<file path="src/rtl/cirno_control_if.sv">
// Bus between the cirno_control instruction sequencer and its neighbours.
//
// Handshake: a byte on instr_data transfers on a rising clk edge where
// instr_valid and instr_ready are both 1. instr_valid may be raised at any
// time and does not wait for instr_ready; instr_ready never depends
// combinationally on instr_valid.
//
// Signals:
//   instr_valid, instr_data[7:0]  instruction byte stream (into sequencer)
//   instr_ready                   sequencer can take a byte this cycle
//   mem_rd_done                   memory read data valid on mem_out
//   r1, r2, immediate, alu_op     register-file selects / ALU operation
//   reg_*_en, y_is_imm            register-file enables
//   mem_rd_en                     one-cycle memory read strobe
//   retired, halted               retired-instruction count, halt flag
//   dbg_state                     current sequencer state encoding
//
// Modports: master = instruction/memory side, slave = the sequencer.
interface cirno_control_if;
    logic       instr_valid;
    logic [7:0] instr_data;
    logic       instr_ready;
    logic       mem_rd_done;
    logic [1:0] r1;
    logic [1:0] r2;
    logic [5:0] immediate;
    logic [1:0] alu_op;
    logic       reg_readx_en;
    logic       reg_ready_en;
    logic       reg_r_en;
    logic       reg_w_en;
    logic       reg_hi_en;
    logic       reg_lo_en;
    logic       reg_swap_en;
    logic       y_is_imm;
    logic       reg_mem_w_en;
    logic       mem_rd_en;
    logic [7:0] retired;
    logic       halted;
    logic [3:0] dbg_state;

    modport master (
        output instr_valid, instr_data, mem_rd_done,
        input  instr_ready, r1, r2, immediate, alu_op,
               reg_readx_en, reg_ready_en, reg_r_en, reg_w_en,
               reg_hi_en, reg_lo_en, reg_swap_en, y_is_imm, reg_mem_w_en,
               mem_rd_en, retired, halted, dbg_state
    );

    modport slave (
        input  instr_valid, instr_data, mem_rd_done,
        output instr_ready, r1, r2, immediate, alu_op,
               reg_readx_en, reg_ready_en, reg_r_en, reg_w_en,
               reg_hi_en, reg_lo_en, reg_swap_en, y_is_imm, reg_mem_w_en,
               mem_rd_en, retired, halted, dbg_state
    );
endinterface

</file>
<file path="src/rtl/cirno_control.sv">
// cirno_control: instruction sequencer in front of the 4x8 register file.
// Accepts instruction bytes, decodes them and walks a multi-cycle state
// sequence that drives register-file selects and enables, the ALU op and
// a memory read strobe. Keeps a retired-instruction counter and halt flag.
//
// Ports:
//   clk  clock
//   rst  asynchronous active-high reset
//   bus  cirno_control_if.slave (handshake, selects, enables, status)
//
// Every output is a register loaded from a decode of the *next* state, so
// the outputs seen in a cycle belong to the state the FSM is in that cycle.
module cirno_control #(
    parameter logic [7:0] HALT_OPCODE = 8'hFF
) (
    input  logic           clk,
    input  logic           rst,
    cirno_control_if.slave bus
);

    typedef enum logic [3:0] {
        S_FETCH   = 4'd0,
        S_FETCH2  = 4'd1,
        S_READ    = 4'd2,
        S_EXEC    = 4'd3,
        S_WB      = 4'd4,
        S_MEMREQ  = 4'd5,
        S_MEMWAIT = 4'd6,
        S_MEMWB   = 4'd7,
        S_HALT    = 4'd8
    } state_t;

    typedef enum logic [2:0] {
        K_ALU_REG = 3'd0,
        K_ALU_IMM = 3'd1,
        K_NIB     = 3'd2,
        K_MOV     = 3'd3,
        K_LOAD    = 3'd4
    } kind_t;

    state_t     state, state_next;
    kind_t      kind, kind_next;
    logic       hi, hi_next;          // nibble load targets the high nibble
    logic [1:0] r1_next, r2_next, alu_next;
    logic [5:0] imm_next;
    logic       retire;               // an instruction completes on this edge
    logic       accept;

    // Output decode of the next state
    logic ready_d, readx_d, ready_en_d, r_en_d, w_en_d, hi_en_d, lo_en_d;
    logic swap_d, y_imm_d, mem_w_d, mem_rd_d, halted_d;

    assign accept        = bus.instr_valid & bus.instr_ready;
    assign bus.dbg_state = state;

    // Next state, latched fields and retire pulse
    always_comb begin
        state_next = state;
        kind_next  = kind;
        hi_next    = hi;
        r1_next    = bus.r1;
        r2_next    = bus.r2;
        alu_next   = bus.alu_op;
        imm_next   = bus.immediate;
        retire     = 1'b0;
        unique case (state)
            S_FETCH: begin
                if (accept) begin
                    r1_next  = bus.instr_data[3:2];
                    r2_next  = bus.instr_data[1:0];
                    alu_next = bus.instr_data[5:4];
                    unique case (bus.instr_data[7:6])
                        2'b00: begin
                            kind_next  = K_ALU_REG;
                            state_next = S_READ;
                        end
                        2'b01: begin
                            kind_next  = K_ALU_IMM;
                            state_next = S_FETCH2;
                        end
                        2'b10: begin
                            if (!bus.instr_data[5]) begin
                                kind_next  = K_NIB;
                                hi_next    = bus.instr_data[4];
                                state_next = S_FETCH2;
                            end else if (!bus.instr_data[4]) begin
                                kind_next  = K_MOV;
                                state_next = S_WB;
                            end else begin
                                kind_next  = K_LOAD;
                                state_next = S_READ;
                            end
                        end
                        default: begin
                            // Non-halt 11xxxxxx is a NOP: it retires right
                            // here and FETCH stays ready for the next byte.
                            if (bus.instr_data == HALT_OPCODE) begin
                                state_next = S_HALT;
                            end else begin
                                retire = 1'b1;
                            end
                        end
                    endcase
                end
            end
            S_FETCH2: begin
                if (accept) begin
                    imm_next   = bus.instr_data[5:0];
                    state_next = (kind == K_ALU_IMM) ? S_READ : S_WB;
                end
            end
            S_READ:    state_next = (kind == K_LOAD) ? S_MEMREQ : S_EXEC;
            S_EXEC:    state_next = S_WB;
            S_WB: begin
                state_next = S_FETCH;
                retire     = 1'b1;
            end
            S_MEMREQ:  state_next = S_MEMWAIT;
            S_MEMWAIT: if (bus.mem_rd_done) state_next = S_MEMWB;
            S_MEMWB: begin
                state_next = S_FETCH;
                retire     = 1'b1;
            end
            S_HALT:    state_next = S_HALT;
            default:   state_next = S_FETCH;
        endcase
    end

    // Moore output decode, evaluated on the state about to be entered
    always_comb begin
        ready_d    = 1'b0;
        readx_d    = 1'b0;
        ready_en_d = 1'b0;
        r_en_d     = 1'b0;
        w_en_d     = 1'b0;
        hi_en_d    = 1'b0;
        lo_en_d    = 1'b0;
        swap_d     = 1'b0;
        y_imm_d    = 1'b0;
        mem_w_d    = 1'b0;
        mem_rd_d   = 1'b0;
        halted_d   = 1'b0;
        unique case (state_next)
            S_FETCH, S_FETCH2: ready_d = 1'b1;
            S_READ: begin
                r_en_d     = 1'b1;
                readx_d    = 1'b1;
                ready_en_d = (kind_next == K_ALU_REG) || (kind_next == K_LOAD);
                y_imm_d    = (kind_next == K_ALU_IMM);
            end
            S_WB: begin
                w_en_d  = (kind_next == K_ALU_REG) || (kind_next == K_ALU_IMM);
                hi_en_d = (kind_next == K_NIB) && hi_next;
                lo_en_d = (kind_next == K_NIB) && !hi_next;
                swap_d  = (kind_next == K_MOV);
            end
            S_MEMREQ: mem_rd_d = 1'b1;
            S_MEMWB:  mem_w_d  = 1'b1;
            S_HALT:   halted_d = 1'b1;
            default: ;
        endcase
    end

    always_ff @(posedge clk or posedge rst) begin
        if (rst) begin
            state            <= S_FETCH;
            kind             <= K_ALU_REG;
            hi               <= 1'b0;
            bus.r1           <= 2'd0;
            bus.r2           <= 2'd0;
            bus.alu_op       <= 2'd0;
            bus.immediate    <= 6'd0;
            bus.retired      <= 8'd0;
            bus.instr_ready  <= 1'b0;
            bus.reg_readx_en <= 1'b0;
            bus.reg_ready_en <= 1'b0;
            bus.reg_r_en     <= 1'b0;
            bus.reg_w_en     <= 1'b0;
            bus.reg_hi_en    <= 1'b0;
            bus.reg_lo_en    <= 1'b0;
            bus.reg_swap_en  <= 1'b0;
            bus.y_is_imm     <= 1'b0;
            bus.reg_mem_w_en <= 1'b0;
            bus.mem_rd_en    <= 1'b0;
            bus.halted       <= 1'b0;
        end else begin
            state            <= state_next;
            kind             <= kind_next;
            hi               <= hi_next;
            bus.r1           <= r1_next;
            bus.r2           <= r2_next;
            bus.alu_op       <= alu_next;
            bus.immediate    <= imm_next;
            if (retire) bus.retired <= bus.retired + 8'd1;  // wraps 255 -> 0
            bus.instr_ready  <= ready_d;
            bus.reg_readx_en <= readx_d;
            bus.reg_ready_en <= ready_en_d;
            bus.reg_r_en     <= r_en_d;
            bus.reg_w_en     <= w_en_d;
            bus.reg_hi_en    <= hi_en_d;
            bus.reg_lo_en    <= lo_en_d;
            bus.reg_swap_en  <= swap_d;
            bus.y_is_imm     <= y_imm_d;
            bus.reg_mem_w_en <= mem_w_d;
            bus.mem_rd_en    <= mem_rd_d;
            bus.halted       <= halted_d;
        end
    end

endmodule

</file>
<file path="src/flat_wrapper.sv">
// flat-port wrapper written by rule: the top's interface ports become plain ports
module cirno_control_flat 
#(
    parameter logic [7:0] HALT_OPCODE = 8'hFF
)
  (clk, rst, bus_instr_valid, bus_instr_data, bus_mem_rd_done, bus_instr_ready, bus_r1, bus_r2, bus_immediate, bus_alu_op, bus_reg_readx_en, bus_reg_ready_en, bus_reg_r_en, bus_reg_w_en, bus_reg_hi_en, bus_reg_lo_en, bus_reg_swap_en, bus_y_is_imm, bus_reg_mem_w_en, bus_mem_rd_en, bus_retired, bus_halted, bus_dbg_state);
  cirno_control_if bus_i ();
  input  logic clk;
  input  logic rst;
  input wire logic [$bits(bus_i.instr_valid)-1:0] bus_instr_valid;
  input wire logic [$bits(bus_i.instr_data)-1:0] bus_instr_data;
  input wire logic [$bits(bus_i.mem_rd_done)-1:0] bus_mem_rd_done;
  output wire logic [$bits(bus_i.instr_ready)-1:0] bus_instr_ready;
  output wire logic [$bits(bus_i.r1)-1:0] bus_r1;
  output wire logic [$bits(bus_i.r2)-1:0] bus_r2;
  output wire logic [$bits(bus_i.immediate)-1:0] bus_immediate;
  output wire logic [$bits(bus_i.alu_op)-1:0] bus_alu_op;
  output wire logic [$bits(bus_i.reg_readx_en)-1:0] bus_reg_readx_en;
  output wire logic [$bits(bus_i.reg_ready_en)-1:0] bus_reg_ready_en;
  output wire logic [$bits(bus_i.reg_r_en)-1:0] bus_reg_r_en;
  output wire logic [$bits(bus_i.reg_w_en)-1:0] bus_reg_w_en;
  output wire logic [$bits(bus_i.reg_hi_en)-1:0] bus_reg_hi_en;
  output wire logic [$bits(bus_i.reg_lo_en)-1:0] bus_reg_lo_en;
  output wire logic [$bits(bus_i.reg_swap_en)-1:0] bus_reg_swap_en;
  output wire logic [$bits(bus_i.y_is_imm)-1:0] bus_y_is_imm;
  output wire logic [$bits(bus_i.reg_mem_w_en)-1:0] bus_reg_mem_w_en;
  output wire logic [$bits(bus_i.mem_rd_en)-1:0] bus_mem_rd_en;
  output wire logic [$bits(bus_i.retired)-1:0] bus_retired;
  output wire logic [$bits(bus_i.halted)-1:0] bus_halted;
  output wire logic [$bits(bus_i.dbg_state)-1:0] bus_dbg_state;
  assign bus_i.instr_valid = bus_instr_valid;
  assign bus_i.instr_data = bus_instr_data;
  assign bus_i.mem_rd_done = bus_mem_rd_done;
  assign bus_instr_ready = bus_i.instr_ready;
  assign bus_r1 = bus_i.r1;
  assign bus_r2 = bus_i.r2;
  assign bus_immediate = bus_i.immediate;
  assign bus_alu_op = bus_i.alu_op;
  assign bus_reg_readx_en = bus_i.reg_readx_en;
  assign bus_reg_ready_en = bus_i.reg_ready_en;
  assign bus_reg_r_en = bus_i.reg_r_en;
  assign bus_reg_w_en = bus_i.reg_w_en;
  assign bus_reg_hi_en = bus_i.reg_hi_en;
  assign bus_reg_lo_en = bus_i.reg_lo_en;
  assign bus_reg_swap_en = bus_i.reg_swap_en;
  assign bus_y_is_imm = bus_i.y_is_imm;
  assign bus_reg_mem_w_en = bus_i.reg_mem_w_en;
  assign bus_mem_rd_en = bus_i.mem_rd_en;
  assign bus_retired = bus_i.retired;
  assign bus_halted = bus_i.halted;
  assign bus_dbg_state = bus_i.dbg_state;
  cirno_control #(.HALT_OPCODE(HALT_OPCODE)) u_core (.clk(clk), .rst(rst), .bus(bus_i));
endmodule
</file>
<file path="config.mk">
export PLATFORM = ihp-sg13g2
export DESIGN_NAME = cirno_control_flat
export DESIGN_NICKNAME = d
export VERILOG_FILES = /design/src/rtl/cirno_control_if.sv /design/src/rtl/cirno_control.sv /design/src/flat_wrapper.sv
export SDC_FILE = /design/constraint.sdc
export NUM_CORES = 1
export LEC_CHECK = 0
export BUFFER_PORTS_ARGS = -buffer_cell sg13g2_buf_2
export CAP_MARGIN = 30
export CORE_ASPECT_RATIO = 1.4
export CORE_MARGIN = 30
export CORE_UTILIZATION = 57
export CTS_CLUSTER_DIAMETER = 30
export CTS_CLUSTER_SIZE = 8
export DETAILED_ROUTE_END_ITERATION = 12
export HOLD_SLACK_MARGIN = 0.05
export MAX_ROUTING_LAYER = Metal4
export PLACE_DENSITY = 0.86
export SETUP_SLACK_MARGIN = 0.15
export SLEW_MARGIN = 20
export SYNTH_ARGS = -nofsm -noshare
export SYNTH_HDL_FRONTEND = slang
export SYNTH_SLANG_ARGS = --single-unit
</file>
<file path="constraint.sdc">
create_clock -name clk -period 3.42 [get_ports clk]
set_input_delay 0.684 -clock clk [delete_from_list [all_inputs] [get_ports clk]]
set_output_delay 0.684 -clock clk [all_outputs]
set_load 0.01 [all_outputs]
</file>
==> impl_metrics.prom, run 1 <==
# TYPE chip_impl_metric gauge
chip_impl_info{name="run_status",value="finished, final reports clean"} 1
chip_impl_metric{name="dpl.hpwl",unit="microns"} 5310
chip_impl_metric{name="antennaDiodeCount",unit=""} 0
chip_impl_metric{name="drt-pass1-iter-count",unit=""} 4
chip_impl_metric{name="max-clock-path-buffers",unit=""} 2
chip_impl_metric{name="max_cap_violation_count",unit=""} 0
chip_impl_metric{name="worst_hold_slack",unit="ns"} 0.286
chip_impl_metric{name="max_freq",unit="GHz"} 0.574
chip_impl_metric{name="initial_utilization",unit="%"} 58.9
chip_impl_metric{name="chipWidth",unit="microns"} 124
chip_impl_info{name="crit_type",value="in -> reg"} 1
chip_impl_metric{name="remaining_drc_errors",unit=""} 0
chip_impl_metric{name="ctsResizeCount",unit=""} 0
chip_impl_metric{name="postCtsSetupRepairBufs",unit=""} 0
chip_impl_metric{name="switchingPower",unit="uW"} 410
chip_impl_metric{name="final_layout_size_suffix_gt1_share",unit="%"} 26.0
chip_impl_metric{name="synth_xor_xnor_area_share",unit="%"} 4.47
chip_impl_metric{name="grt_antenna_before_repair",unit=""} 0
chip_impl_info{name="cts_tree",value="built"} 1
chip_impl_metric{name="maximum_level_of_the_cts_h_tree",unit=""} 3
chip_impl_metric{name="core",unit="sq um"} 5510
chip_impl_metric{name="synthesis.instances",unit=""} 164
chip_impl_info{name="synth_top_area_cell",value="dfrbpq_1"} 1
chip_impl_metric{name="die_area",unit="sq um"} 18500
chip_impl_metric{name="p_leak",unit="nW"} 130
chip_impl_metric{name="post_cts_hold_fix_bufs",unit=""} 0
chip_impl_metric{name="worstMarginPinSlew",unit="ns"} 0.456
chip_impl_metric{name="yosysWarningCount",unit=""} 1
chip_impl_metric{name="post_synth_num_cell_types",unit=""} 29
chip_impl_metric{name="grt_pass1_wl",unit="microns"} 9810
chip_impl_info{name="root_buffer",value="buf_4"} 1
chip_impl_metric{name="clock-sinks",unit=""} 38
chip_impl_metric{name="max-slew-margin-rel",unit="%"} 81.8
chip_impl_metric{name="tritoncts.num_buffers",unit=""} 9
chip_impl_metric{name="clock_power_share",unit="%"} 12.6
chip_impl_metric{name="vias_per_cell",unit=""} 6.55
chip_impl_info{name="timing.hold.worst.start",value="u_core.bus.retired[7]"} 1
chip_impl_info{name="crit_reg_reg_startpoint",value="u_core.bus.dbg_state[0]"} 1
chip_impl_metric{name="timing.clock.skew",unit="ns"} 0.00481
chip_impl_metric{name="wirelength",unit="microns"} 6510
chip_impl_metric{name="grt_remaining_overflow",unit=""} 0
chip_impl_metric{name="final_max_slew_viol_count",unit=""} 0
chip_impl_info{name="timing.critical_path.to_type",value="register"} 1
chip_impl_metric{name="ir_drop",unit="mV"} 3.54
chip_impl_metric{name="reg2reg_setup_slack",unit="ns"} 1.92
chip_impl_metric{name="part_of_the_yosys_area_used_for_sequential_elements",unit="%"} 57.4
chip_impl_metric{name="data_arrival_time_at_the_worst_slack_endpoint",unit="ns"} 1.84
chip_impl_metric{name="postRouteAntennaNets",unit=""} 0
chip_impl_metric{name="synth_mux_area_share",unit="%"} 6.71
chip_impl_metric{name="syn2layout_area_growth",unit="%"} 16.5
chip_impl_metric{name="route.vias.total",unit=""} 1460
chip_impl_metric{name="mappedNetlistNets",unit=""} 176
chip_impl_metric{name="timing.final.crit_share",unit="%"} 50.9
chip_impl_metric{name="synth-compound-area-share",unit="%"} 6.09
chip_impl_info{name="post_synth_main_area_contributors",value="dfrbpq_1, mux2_1, xnor2_1"} 1
chip_impl_metric{name="n_tap_cell",unit=""} 0
chip_impl_metric{name="r2r.worst_path.cells",unit=""} 5
chip_impl_info{name="grt_setup_unrepaired",value="no"} 1
chip_impl_metric{name="synth_simple_gate_area_share",unit="%"} 21.2
chip_impl_metric{name="setup_viol",unit=""} 0
chip_impl_metric{name="final.min_clock_period",unit="ns"} 1.74
chip_impl_info{name="combinational_family_with_the_most_area_after_synthesis",value="simple AND/OR/NAND/NOR gates"} 1
chip_impl_metric{name="design.final.nets",unit=""} 235
chip_impl_metric{name="holdPathStages",unit=""} 1
chip_impl_metric{name="fp-row-count",unit=""} 23
chip_impl_metric{name="drt-wirelength-per-cell",unit="microns"} 29.2
chip_impl_info{name="rr_endpoint",value="u_core.bus.retired[6]"} 1
chip_impl_metric{name="global_route.usage.total",unit="%"} 6.88
chip_impl_metric{name="hold_violations_final",unit=""} 0
chip_impl_metric{name="power_frac_seq",unit="%"} 57.9
chip_impl_metric{name="die_height",unit="microns"} 149
chip_impl_metric{name="synth.ff_latch_count",unit=""} 38
chip_impl_metric{name="placer_s_final_routability_congestion_estimate",unit=""} 0.645
chip_impl_metric{name="grt_start_max_net_pins",unit=""} 9
chip_impl_info{name="critPathLaunchType",value="primary input"} 1
chip_impl_metric{name="number_of_max_fanout_violations_in_the_final_report",unit=""} 0
chip_impl_metric{name="cts.clk_slew.worst_paths",unit="ns"} 0.04
chip_impl_info{name="holdPathEnd",value="u_core.bus.retired[7]"} 1
chip_impl_metric{name="first_global_vias",unit=""} 1387
chip_impl_metric{name="synthDominantCellAreaShare",unit="%"} 57.4
chip_impl_metric{name="swShare",unit="%"} 26.8
chip_impl_metric{name="crit_required",unit="ns"} 3.52
chip_impl_metric{name="clk-insertion-delay-late",unit="ns"} 0.22
chip_impl_metric{name="io-pin-count",unit=""} 48
chip_impl_metric{name="power.share.combinational",unit="%"} 29.5
chip_impl_metric{name="port_buffers",unit=""} 47
chip_impl_metric{name="critical_path.max_fanout",unit=""} 8
chip_impl_metric{name="power_per_cell_area",unit="nW/um^2"} 405
chip_impl_metric{name="initialDrtViolationCount",unit=""} 74
chip_impl_info{name="hold_path.class",value="reg -> reg"} 1
chip_impl_metric{name="internal_power",unit="mW"} 1.12
chip_impl_metric{name="post_synth_instance_area",unit="sq um"} 3250
chip_impl_metric{name="syn_area_per_cell",unit="sq um"} 19.8
chip_impl_metric{name="finalSetupTns",unit="ns"} 0
-- power groups by stage --
stage	Clock (mW)	Sequential [mW]	Combinational [mW]
after floorplan	0	0.906	0.269
after global placement	0	0.886	0.441
after detailed placement	0	0.893	0.456
after CTS	0.198	0.887	0.458
after global routing	0.217	0.898	0.495
final	0.193	0.887	0.452
-- cell usage in the layout (no fill, tap or decap), drive strengths merged --
| master | synthesis | routed |
|---|---|---|
| xnor2 | 8 | 8 |
| buf | 8 | 65 |
| nor3 | 6 | 6 |
| and2 | 6 | 6 |
| nand2 | 8 | 8 |
| or2 | 2 | 2 |
| a22oi | 2 | 2 |
| a21oi | 6 | 6 |
| and4 | 2 | 2 |
| o21ai | 6 | 6 |
| a221oi | 2 | 2 |
| and3 | 3 | 3 |
| nor4 | 7 | 7 |
| mux2 | 12 | 12 |
| inv | 7 | 9 |
| nand2b | 4 | 4 |
| nand3b | 5 | 5 |
| nor2b | 8 | 8 |
| or3 | 2 | 2 |
| nand4 | 6 | 6 |
| xor2 | 2 | 2 |
| dfrbpq | 38 | 38 |
| nand3 | 4 | 4 |
| a21o | 3 | 3 |
| nor2 | 7 | 7 |
-- area by class of cell --
type	count	area, sq um
multi-input combinational	111	1250
fill	259	1730
inverter	7	38.1
timing repair buffer	56	492
clock inverter	2	10.9
clock buffer	9	131
sequential	38	1860
-- critical path: stages --
cell      delay [ns]
buf_2           0.07
nand3b_1        0.25
or3_1           0.20
o21ai_1         0.31
nand4_1         0.21
xnor2_1         0.13
-- per-layer routing --
metal / wire length, microns / share of wire (%) / global-route usage (%)
Metal5: 0 / 0 / -
Metal4: 240 / 3.7 / 0
Metal3: 2620 / 40 / 6.85
Metal2: 3650 / 56 / 13.8
-- per-stage QoR --
step / setup WS [ns] / area, sq um / instances / power [mW] / util [%]
2_1_floorplan: 1.87 / 3250 / 164 / 1.18 / -
3_3_place_gp: 1.57 / 3640 / 212 / 1.33 / 66.1
3_5_place_dp: 1.49 / 3640 / 212 / 1.35 / 66.1
4_1_cts: 1.72 / 3780 / 223 / 1.54 / 68.7
5_1_grt: 1.62 / 3780 / 223 / 1.61 / 68.7
6_report: 1.68 / 3780 / 223 / 1.53 / 68.7
-- cell usage after synthesis --
cell type / count
buf_4: 3
and2_1: 6
xnor2_1: 8
and4_1: 2
nor3_2: 1
inv_1: 7
nand3b_1: 5
a21oi_1: 6
nor4_1: 7
and3_1: 3
nand3_1: 4
a21o_1: 3
nor2_2: 1
or3_1: 2
xor2_1: 2
mux2_1: 12
nand2_1: 8
nand4_1: 6
buf_1: 4
nor2_1: 6
buf_8: 1
nor3_1: 5
nand2b_1: 4
or2_1: 2
nor2b_1: 8
dfrbpq_1: 38
a22oi_1: 2
o21ai_1: 6
a221oi_1: 2
-- registers in the layout (all words and copies together) (netlist names) --
name,cells
u_core.bus.alu_op,2
u_core.hi,1
u_core.bus.reg_swap_en,1
u_core.bus.reg_lo_en,1
u_core.bus.halted,1
u_core.bus.r2,2
u_core.bus.reg_hi_en,1
u_core.bus.reg_w_en,1
u_core.bus.dbg_state,3
u_core.bus.instr_ready,1
u_core.kind,3
u_core.bus.reg_ready_en,1
u_core.bus.mem_rd_en,1
u_core.bus.reg_mem_w_en,1
u_core.bus.retired,8
u_core.bus.reg_readx_en,1
u_core.bus.y_is_imm,1
u_core.bus.r1,2
u_core.bus.immediate,6
-- worst max path at each step --
stage,startpoint,to,slack [ns],cells after the start
5_1_grt,bus_instr_valid,u_core.bus.retired[4],1.62,6
6_report,bus_instr_valid,u_core.bus.retired[6],1.68,6
3_5_place_dp,bus_instr_valid,u_core.bus.retired[4],1.49,6
3_3_place_gp,bus_instr_valid,u_core.bus.retired[3],1.57,6
4_1_cts,bus_instr_valid,u_core.bus.retired[6],1.72,6
2_1_floorplan,rst,u_core.bus.alu_op[0],1.87,1
-- kinds of logic after synthesis --
| group | count (synthesis) |
|---|---|
| AOI/OAI and AO/OA | 19 |
| muxes | 12 |
| xor gates and xnor gates | 10 |
| DFF | 38 |
| buffers and inverters | 15 |
| and+or+nand+nor | 70 |
(Power assumes the default switching activity.)
==> run 2: changes to the inputs <==
- CORE_UTILIZATION: 57 -> 53
- PLACE_DENSITY: 0.86 -> 0.81
- clock period: 3.42 -> 1.7 ns (I/O delays scaled with it)
==> run 2 against run 1 <==
Clock-buffer cell count is the same. Clock power grew 100%. Critical path depth shrank 1. Non-clock buffer count grew 5. Cell count grew 2.2%. Power grew 100%. Sequential power grew 100%. Largest cell class unchanged. Highest routed layer unchanged.
==> impl_metrics.prom, run 2 (synthesized netlist as in run 1, its figures left out) <==
# TYPE chip_impl_metric gauge
chip_impl_metric{name="largest_register_ff_count",unit=""} 8
chip_impl_metric{name="route.vias.total",unit=""} 1379
chip_impl_metric{name="ctsResizeCount",unit=""} 0
chip_impl_metric{name="chipWidth",unit="microns"} 126
chip_impl_info{name="hold_path.class",value="in -> reg"} 1
chip_impl_info{name="run_status",value="finished, final reports clean"} 1
chip_impl_metric{name="holdPathStages",unit=""} 2
chip_impl_metric{name="fp-row-count",unit=""} 24
chip_impl_metric{name="n_tap_cell",unit=""} 0
chip_impl_metric{name="grt_start_max_net_pins",unit=""} 9
chip_impl_info{name="rr_endpoint",value="u_core.bus.retired[3]"} 1
chip_impl_metric{name="crit_required",unit="ns"} 1.81
chip_impl_metric{name="maximum_level_of_the_cts_h_tree",unit=""} 3
chip_impl_info{name="root_buffer",value="buf_4"} 1
chip_impl_info{name="largest-register",value="u_core.bus.retired"} 1
chip_impl_metric{name="max-slew-margin-rel",unit="%"} 85.8
chip_impl_info{name="worstPathCellList",value="or3_1, or3_1, o21ai_1, nand4_1, xnor2_1"} 1
chip_impl_metric{name="hold_violations_final",unit=""} 0
chip_impl_metric{name="drt-pass1-iter-count",unit=""} 4
chip_impl_metric{name="ir_drop",unit="mV"} 7.46
chip_impl_metric{name="drt-wirelength-per-cell",unit="microns"} 28.3
chip_impl_metric{name="syn2layout_area_growth",unit="%"} 17.7
chip_impl_metric{name="worstMarginPinSlew",unit="ns"} 0.356
chip_impl_metric{name="postRouteAntennaNets",unit=""} 0
chip_impl_metric{name="clk-insertion-delay-late",unit="ns"} 0.22
chip_impl_info{name="timing.hold.worst.start",value="bus_mem_rd_done"} 1
chip_impl_metric{name="global_route.usage.total",unit="%"} 6.57
chip_impl_metric{name="tritoncts.num_buffers",unit=""} 9
chip_impl_info{name="holdPathEnd",value="u_core.bus.reg_mem_w_en"} 1
chip_impl_metric{name="max-clock-path-buffers",unit=""} 2
chip_impl_info{name="cts_tree",value="built"} 1
chip_impl_metric{name="vias_per_cell",unit=""} 6.05
chip_impl_metric{name="grt_antenna_before_repair",unit=""} 0
chip_impl_metric{name="core",unit="sq um"} 5970
chip_impl_metric{name="postCtsSetupRepairBufs",unit=""} 0
chip_impl_metric{name="max_freq",unit="GHz"} 0.722
chip_impl_metric{name="max_cap_violation_count",unit=""} 0
chip_impl_info{name="timing.critical_path.to_type",value="register"} 1
chip_impl_info{name="crit_type",value="reg -> reg"} 1
chip_impl_info{name="grt_setup_unrepaired",value="no"} 1
chip_impl_metric{name="dpl.hpwl",unit="microns"} 5290
chip_impl_metric{name="setup_viol",unit=""} 0
chip_impl_metric{name="cp_num_buf_inv",unit=""} 0
chip_impl_metric{name="die_height",unit="microns"} 153
chip_impl_metric{name="first_global_vias",unit=""} 1419
chip_impl_metric{name="initial_utilization",unit="%"} 54.4
chip_impl_metric{name="setup_slack",unit="ns"} 0.316
chip_impl_metric{name="port_buffers",unit=""} 47
chip_impl_metric{name="r2r.worst_path.cells",unit=""} 5
chip_impl_info{name="crit_reg_reg_startpoint",value="u_core.bus.dbg_state[1]"} 1
chip_impl_metric{name="final_max_slew_viol_count",unit=""} 0
chip_impl_metric{name="remaining_drc_errors",unit=""} 0
chip_impl_info{name="cp-startpoint",value="u_core.bus.dbg_state[1]"} 1
chip_impl_metric{name="reg2reg_setup_slack",unit="ns"} 0.32
chip_impl_info{name="leading_registers_by_flop_count",value="u_core.bus.retired: 8 flops, u_core.bus.immediate: 6 flops"} 1
chip_impl_metric{name="critPathMaxStageDelay",unit="ns"} 0.30
chip_impl_info{name="critPathLaunchType",value="register"} 1
chip_impl_metric{name="antennaDiodeCount",unit=""} 0
chip_impl_metric{name="worst_hold_slack",unit="ns"} 0.286
chip_impl_metric{name="design.final.nets",unit=""} 240
chip_impl_metric{name="clock-sinks",unit=""} 38
chip_impl_metric{name="wirelength",unit="microns"} 6440
chip_impl_metric{name="placedInstanceArea",unit="sq um"} 3680
chip_impl_metric{name="pre_cts_slack",unit="ns"} 0.226
chip_impl_metric{name="power_per_cell_area",unit="nW/um^2"} 806
chip_impl_metric{name="final.min_clock_period",unit="ns"} 1.38
chip_impl_metric{name="initialDrtViolationCount",unit=""} 87
chip_impl_metric{name="placer_s_final_routability_congestion_estimate",unit=""} 0.675
chip_impl_metric{name="final_layout_size_suffix_gt1_share",unit="%"} 25.9
chip_impl_metric{name="grt_remaining_overflow",unit=""} 0
chip_impl_info{name="critPathMostFrequentCell",value="or3_1"} 1
chip_impl_metric{name="design_area",unit="sq um"} 3820
chip_impl_metric{name="p_leak",unit="nW"} 151
chip_impl_metric{name="timing.final.crit_share",unit="%"} 81.4
chip_impl_metric{name="timing.clock.skew",unit="ns"} 0.00449
chip_impl_metric{name="number_of_max_fanout_violations_in_the_final_report",unit=""} 0
chip_impl_info{name="layout.cells.most_common",value="buf_2"} 1
chip_impl_metric{name="post_cts_hold_fix_bufs",unit=""} 0
chip_impl_metric{name="data_arrival_time_at_the_worst_slack_endpoint",unit="ns"} 1.49
chip_impl_metric{name="io-pin-count",unit=""} 48
chip_impl_metric{name="grt_pass1_wl",unit="microns"} 9710
chip_impl_metric{name="cts.clk_slew.worst_paths",unit="ns"} 0.04
chip_impl_info{name="worst_path_dominant_cell_family",value="simple AND/OR/NAND/NOR gates"} 1
chip_impl_metric{name="die_area",unit="sq um"} 19200
chip_impl_metric{name="finalSetupTns",unit="ns"} 0
chip_impl_metric{name="critical_path.max_fanout",unit=""} 8
chip_impl_info{name="crit_path_top_delay_cell",value="o21ai_1"} 1
chip_impl_info{name="commonest_cells_after_routing_fill_and_taps_aside",value="buf_2, dfrbpq_1, buf_1"} 1
-- run 2: changes by cell type in the layout (fill, tap and decap cells not counted), sizes merged --
cell / before / now
buf: 65 / 70
-- run 2: routing by layer --
layer | vias up | track usage, % | routed length (microns) | share of wire [%]
Metal2 | 617 | 13.4 | 3880 | 60
Metal5 | - | - | 0 | 0
Metal4 | 0 | 0 | 101 | 1.6
Metal3 | 24 | 6.36 | 2470 | 38
Metal1 | 738 | - | - | -
-- run 2: power by group --
| group | internal [mW] | switching (mW) |
|---|---|---|
| clock network | 0.197 | 0.190 |
| registers | 1.64 | 0.133 |
| logic | 0.433 | 0.491 |
-- run 2: final cells by class --
type                       instances  area (sq um)
clock buffer                       9           131
clock inverter                     2          10.9
fill                             317          2140
inverter                           7          38.1
multi-input combinational        111          1250
sequential                        38          1860
timing repair buffer              61           530
-- run 2: worst max-delay path by stage --
stage                                 end  slack, ns  cells after the start
global placement     u_core.bus.reg_hi_en       0.29                      7
CTS                 u_core.bus.retired[3]       0.31                      7
global route        u_core.bus.retired[6]       0.16                      7
detailed placement   u_core.bus.reg_lo_en       0.23                      7
floorplan           u_core.bus.retired[3]       0.48                      8
finish              u_core.bus.retired[3]       0.32                      5
-- run 2: per-stage QoR --
step                instances  util (%)  power, mW
floorplan                 164         -       2.37
detailed placement        217      61.7       2.72
global placement          217      61.7       2.70
finish                    228      64.1       3.08
CTS                       228      64.1       3.11
global route              228      64.1       3.25
==> run 3: changes to the inputs <==
- clock period: 1.7 -> 1.3 ns (I/O delays scaled with it)
==> run 3 against run 2 <==
Die area did not move. Highest routed layer unchanged. Worst setup slack worse by 0.29 ns. Critical path type unchanged. Power increased by 43%. Global-route usage increased by 0.97 points. Combinational power up 62%.
==> impl_metrics.prom, run 3 (synthesized netlist as in run 1, its figures left out) <==
# TYPE chip_impl_metric gauge
chip_impl_metric{name="postRouteAntennaNets",unit=""} 0
chip_impl_metric{name="cp_num_buf_inv",unit=""} 2
chip_impl_metric{name="timing.final.crit_share",unit="%"} 98.2
chip_impl_metric{name="final.min_clock_period",unit="ns"} 1.28
chip_impl_metric{name="critical_path.max_fanout",unit=""} 5
chip_impl_info{name="crit_type",value="reg -> reg"} 1
chip_impl_metric{name="max_freq",unit="GHz"} 0.783
chip_impl_info{name="root_buffer",value="buf_4"} 1
chip_impl_metric{name="remaining_drc_errors",unit=""} 0
chip_impl_info{name="commonest_cells_after_routing_fill_and_taps_aside",value="buf_2, buf_1, dfrbpq_1"} 1
chip_impl_metric{name="vias_per_cell",unit=""} 6.17
chip_impl_metric{name="final_layout_size_suffix_gt1_share",unit="%"} 29.9
chip_impl_metric{name="grt_pass1_wl",unit="microns"} 11400
chip_impl_metric{name="io-pin-count",unit=""} 48
chip_impl_metric{name="chipWidth",unit="microns"} 126
chip_impl_metric{name="power_per_cell_area",unit="nW/um^2"} 1050
chip_impl_metric{name="cts.clk_slew.worst_paths",unit="ns"} 0.04
chip_impl_info{name="largest-register",value="u_core.bus.retired"} 1
chip_impl_metric{name="clock-sinks",unit=""} 38
chip_impl_metric{name="max_cap_violation_count",unit=""} 0
chip_impl_metric{name="die_height",unit="microns"} 153
chip_impl_metric{name="first_global_vias",unit=""} 1613
chip_impl_metric{name="fp-row-count",unit=""} 24
chip_impl_metric{name="p_leak",unit="nW"} 136
chip_impl_metric{name="grt_remaining_overflow",unit=""} 0
chip_impl_metric{name="setup_viol",unit=""} 0
chip_impl_metric{name="maximum_level_of_the_cts_h_tree",unit=""} 3
chip_impl_info{name="hold_path.class",value="in -> reg"} 1
chip_impl_info{name="cts_tree",value="built"} 1
chip_impl_info{name="grt_setup_unrepaired",value="yes"} 1
chip_impl_metric{name="crit_required",unit="ns"} 1.38
chip_impl_metric{name="syn2layout_area_growth",unit="%"} 29.2
chip_impl_metric{name="hold_violations_final",unit=""} 0
chip_impl_metric{name="route.vias.total",unit=""} 1630
chip_impl_info{name="critPathLaunchType",value="register"} 1
chip_impl_metric{name="drt-pass1-iter-count",unit=""} 4
chip_impl_info{name="worst_path_dominant_cell_family",value="simple AND/OR/NAND/NOR gates"} 1
chip_impl_metric{name="design.final.nets",unit=""} 271
chip_impl_info{name="critPathMostFrequentCell",value="nor4_2"} 1
chip_impl_metric{name="largest_register_ff_count",unit=""} 8
chip_impl_metric{name="timing.clock.skew",unit="ns"} 0.00636
chip_impl_metric{name="initialDrtViolationCount",unit=""} 118
chip_impl_metric{name="dp_cells",unit=""} 224
chip_impl_metric{name="max-clock-path-buffers",unit=""} 2
chip_impl_metric{name="antennaDiodeCount",unit=""} 0
chip_impl_metric{name="die_area",unit="sq um"} 19200
chip_impl_metric{name="max-slew-margin-rel",unit="%"} 89.5
chip_impl_metric{name="finalSetupTns",unit="ns"} 0
chip_impl_metric{name="grt_start_max_net_pins",unit=""} 9
chip_impl_metric{name="port_buffers",unit=""} 47
chip_impl_info{name="run_status",value="finished, final reports clean"} 1
chip_impl_metric{name="tritoncts.num_buffers",unit=""} 9
chip_impl_metric{name="number_of_max_fanout_violations_in_the_final_report",unit=""} 0
chip_impl_metric{name="ir_drop",unit="mV"} 11.2
chip_impl_metric{name="clk-insertion-delay-late",unit="ns"} 0.22
chip_impl_metric{name="wirelength",unit="microns"} 7590
chip_impl_metric{name="data_arrival_time_at_the_worst_slack_endpoint",unit="ns"} 1.36
chip_impl_metric{name="core",unit="sq um"} 5970
chip_impl_metric{name="grt_antenna_before_repair",unit=""} 0
chip_impl_metric{name="wl_metal3",unit="microns"} 2850
chip_impl_metric{name="pre_cts_slack",unit="ns"} -0.0440
chip_impl_metric{name="final_max_slew_viol_count",unit=""} 0
chip_impl_metric{name="critPathMaxStageDelay",unit="ns"} 0.21
chip_impl_metric{name="power.total",unit="mW"} 4.40
chip_impl_metric{name="initial_utilization",unit="%"} 54.4
chip_impl_info{name="crit_path_top_delay_cell",value="dfrbpq_2"} 1
chip_impl_metric{name="drt-metal2-wl",unit="microns"} 4450
chip_impl_metric{name="dpl.hpwl",unit="microns"} 5770
chip_impl_metric{name="placer_s_final_routability_congestion_estimate",unit=""} 0.650
chip_impl_info{name="leading_registers_by_flop_count",value="u_core.bus.retired: 8 flops, u_core.bus.immediate: 6 flops"} 1
chip_impl_metric{name="setup_slack",unit="ns"} 0.0233
chip_impl_metric{name="routed-wl-metal4",unit="microns"} 284
chip_impl_metric{name="count_of_non_filler_cells_in_the_finished_layout",unit=""} 264
chip_impl_info{name="timing.critical_path.to_type",value="register"} 1
chip_impl_metric{name="drt-wirelength-per-cell",unit="microns"} 28.8
chip_impl_metric{name="n_tap_cell",unit=""} 0
chip_impl_metric{name="worstMarginPinSlew",unit="ns"} 0.264
chip_impl_metric{name="global_route.usage.total",unit="%"} 7.54
chip_impl_info{name="layout.cells.most_common",value="buf_2"} 1
chip_impl_metric{name="final_core_util",unit="%"} 70.3
chip_impl_info{name="worstPathCellList",value="or3_1, buf_4, nor4_2, a21o_1, buf_1, nand2_1, nor4_2"} 1
run 3: changes by cell type in the layout (fill, tap and decap cells not counted), moves of 3 or more:
cell | before | now
buf_1 | 13 | 40
buf_2 | 48 | 53
buf_4 | 9 | 12
dfrbpq_1 | 38 | 33
dfrbpq_2 | 0 | 5
nor4_1 | 7 | 3
nor4_2 | 0 | 4
run 3: layer usage:
metal	vias up	global-route usage, %	part of all wire, %
Metal5	-	-	0
Metal4	0	0.142	3.7
Metal1	801	-	-
Metal3	47	7.19	38
Metal2	782	15.4	59
run 3: path summary, 6_finish.rpt:
kind	endpoint	slack, ns	start	cells after the start
max	u_core.bus.reg_lo_en	0.02	u_core.bus.dbg_state[1]	7
min	u_core.bus.reg_mem_w_en	0.21	bus_mem_rd_done	2
max reg2reg	u_core.bus.reg_lo_en	0.02	u_core.bus.dbg_state[1]	7
min reg2reg	u_core.bus.retired[7]	0.30	u_core.bus.retired[7]	1
max in group asynchronous	u_core.kind[0]	0.61	rst	3
min in group asynchronous	u_core.bus.retired[7]	0.37	rst	2
run 3: stage by stage:
step,hold slack [ns],instance area [sq um]
global route,0.188,4190
finish,0.207,4190
CTS,0.197,4120
floorplan,0.278,3260
detailed placement,0.291,3760
global placement,0.269,3760
run 3: cell type report:
type	instances	area, sq um
inverter	7	38.1
clock buffer	14	167
sequential	38	1870
clock inverter	2	10.9
fill	286	1770
timing repair buffer	92	802
multi-input combinational	111	1300
run 3: what timing repair did:
action,4_1_cts,5_1_grt
hold buffers,0,0
setup endpoints to repair,11,20
setup buffers,20,4
gates resized for setup,6,6
pin swaps,10,1
run 3: worst register-to-register path: stages, from the launching register on:
cell,delay [ns]
dfrbpq_2,0.21
or3_1,0.21
buf_4,0.11
nor4_2,0.14
a21o_1,0.15
buf_1,0.09
nand2_1,0.08
nor4_2,0.15
run 3: power by group:
part	internal [mW]	total, mW	switching, mW
clock	0.301	0.572	0.271
sequential	2.15	2.33	0.183
combinational	0.721	1.50	0.778
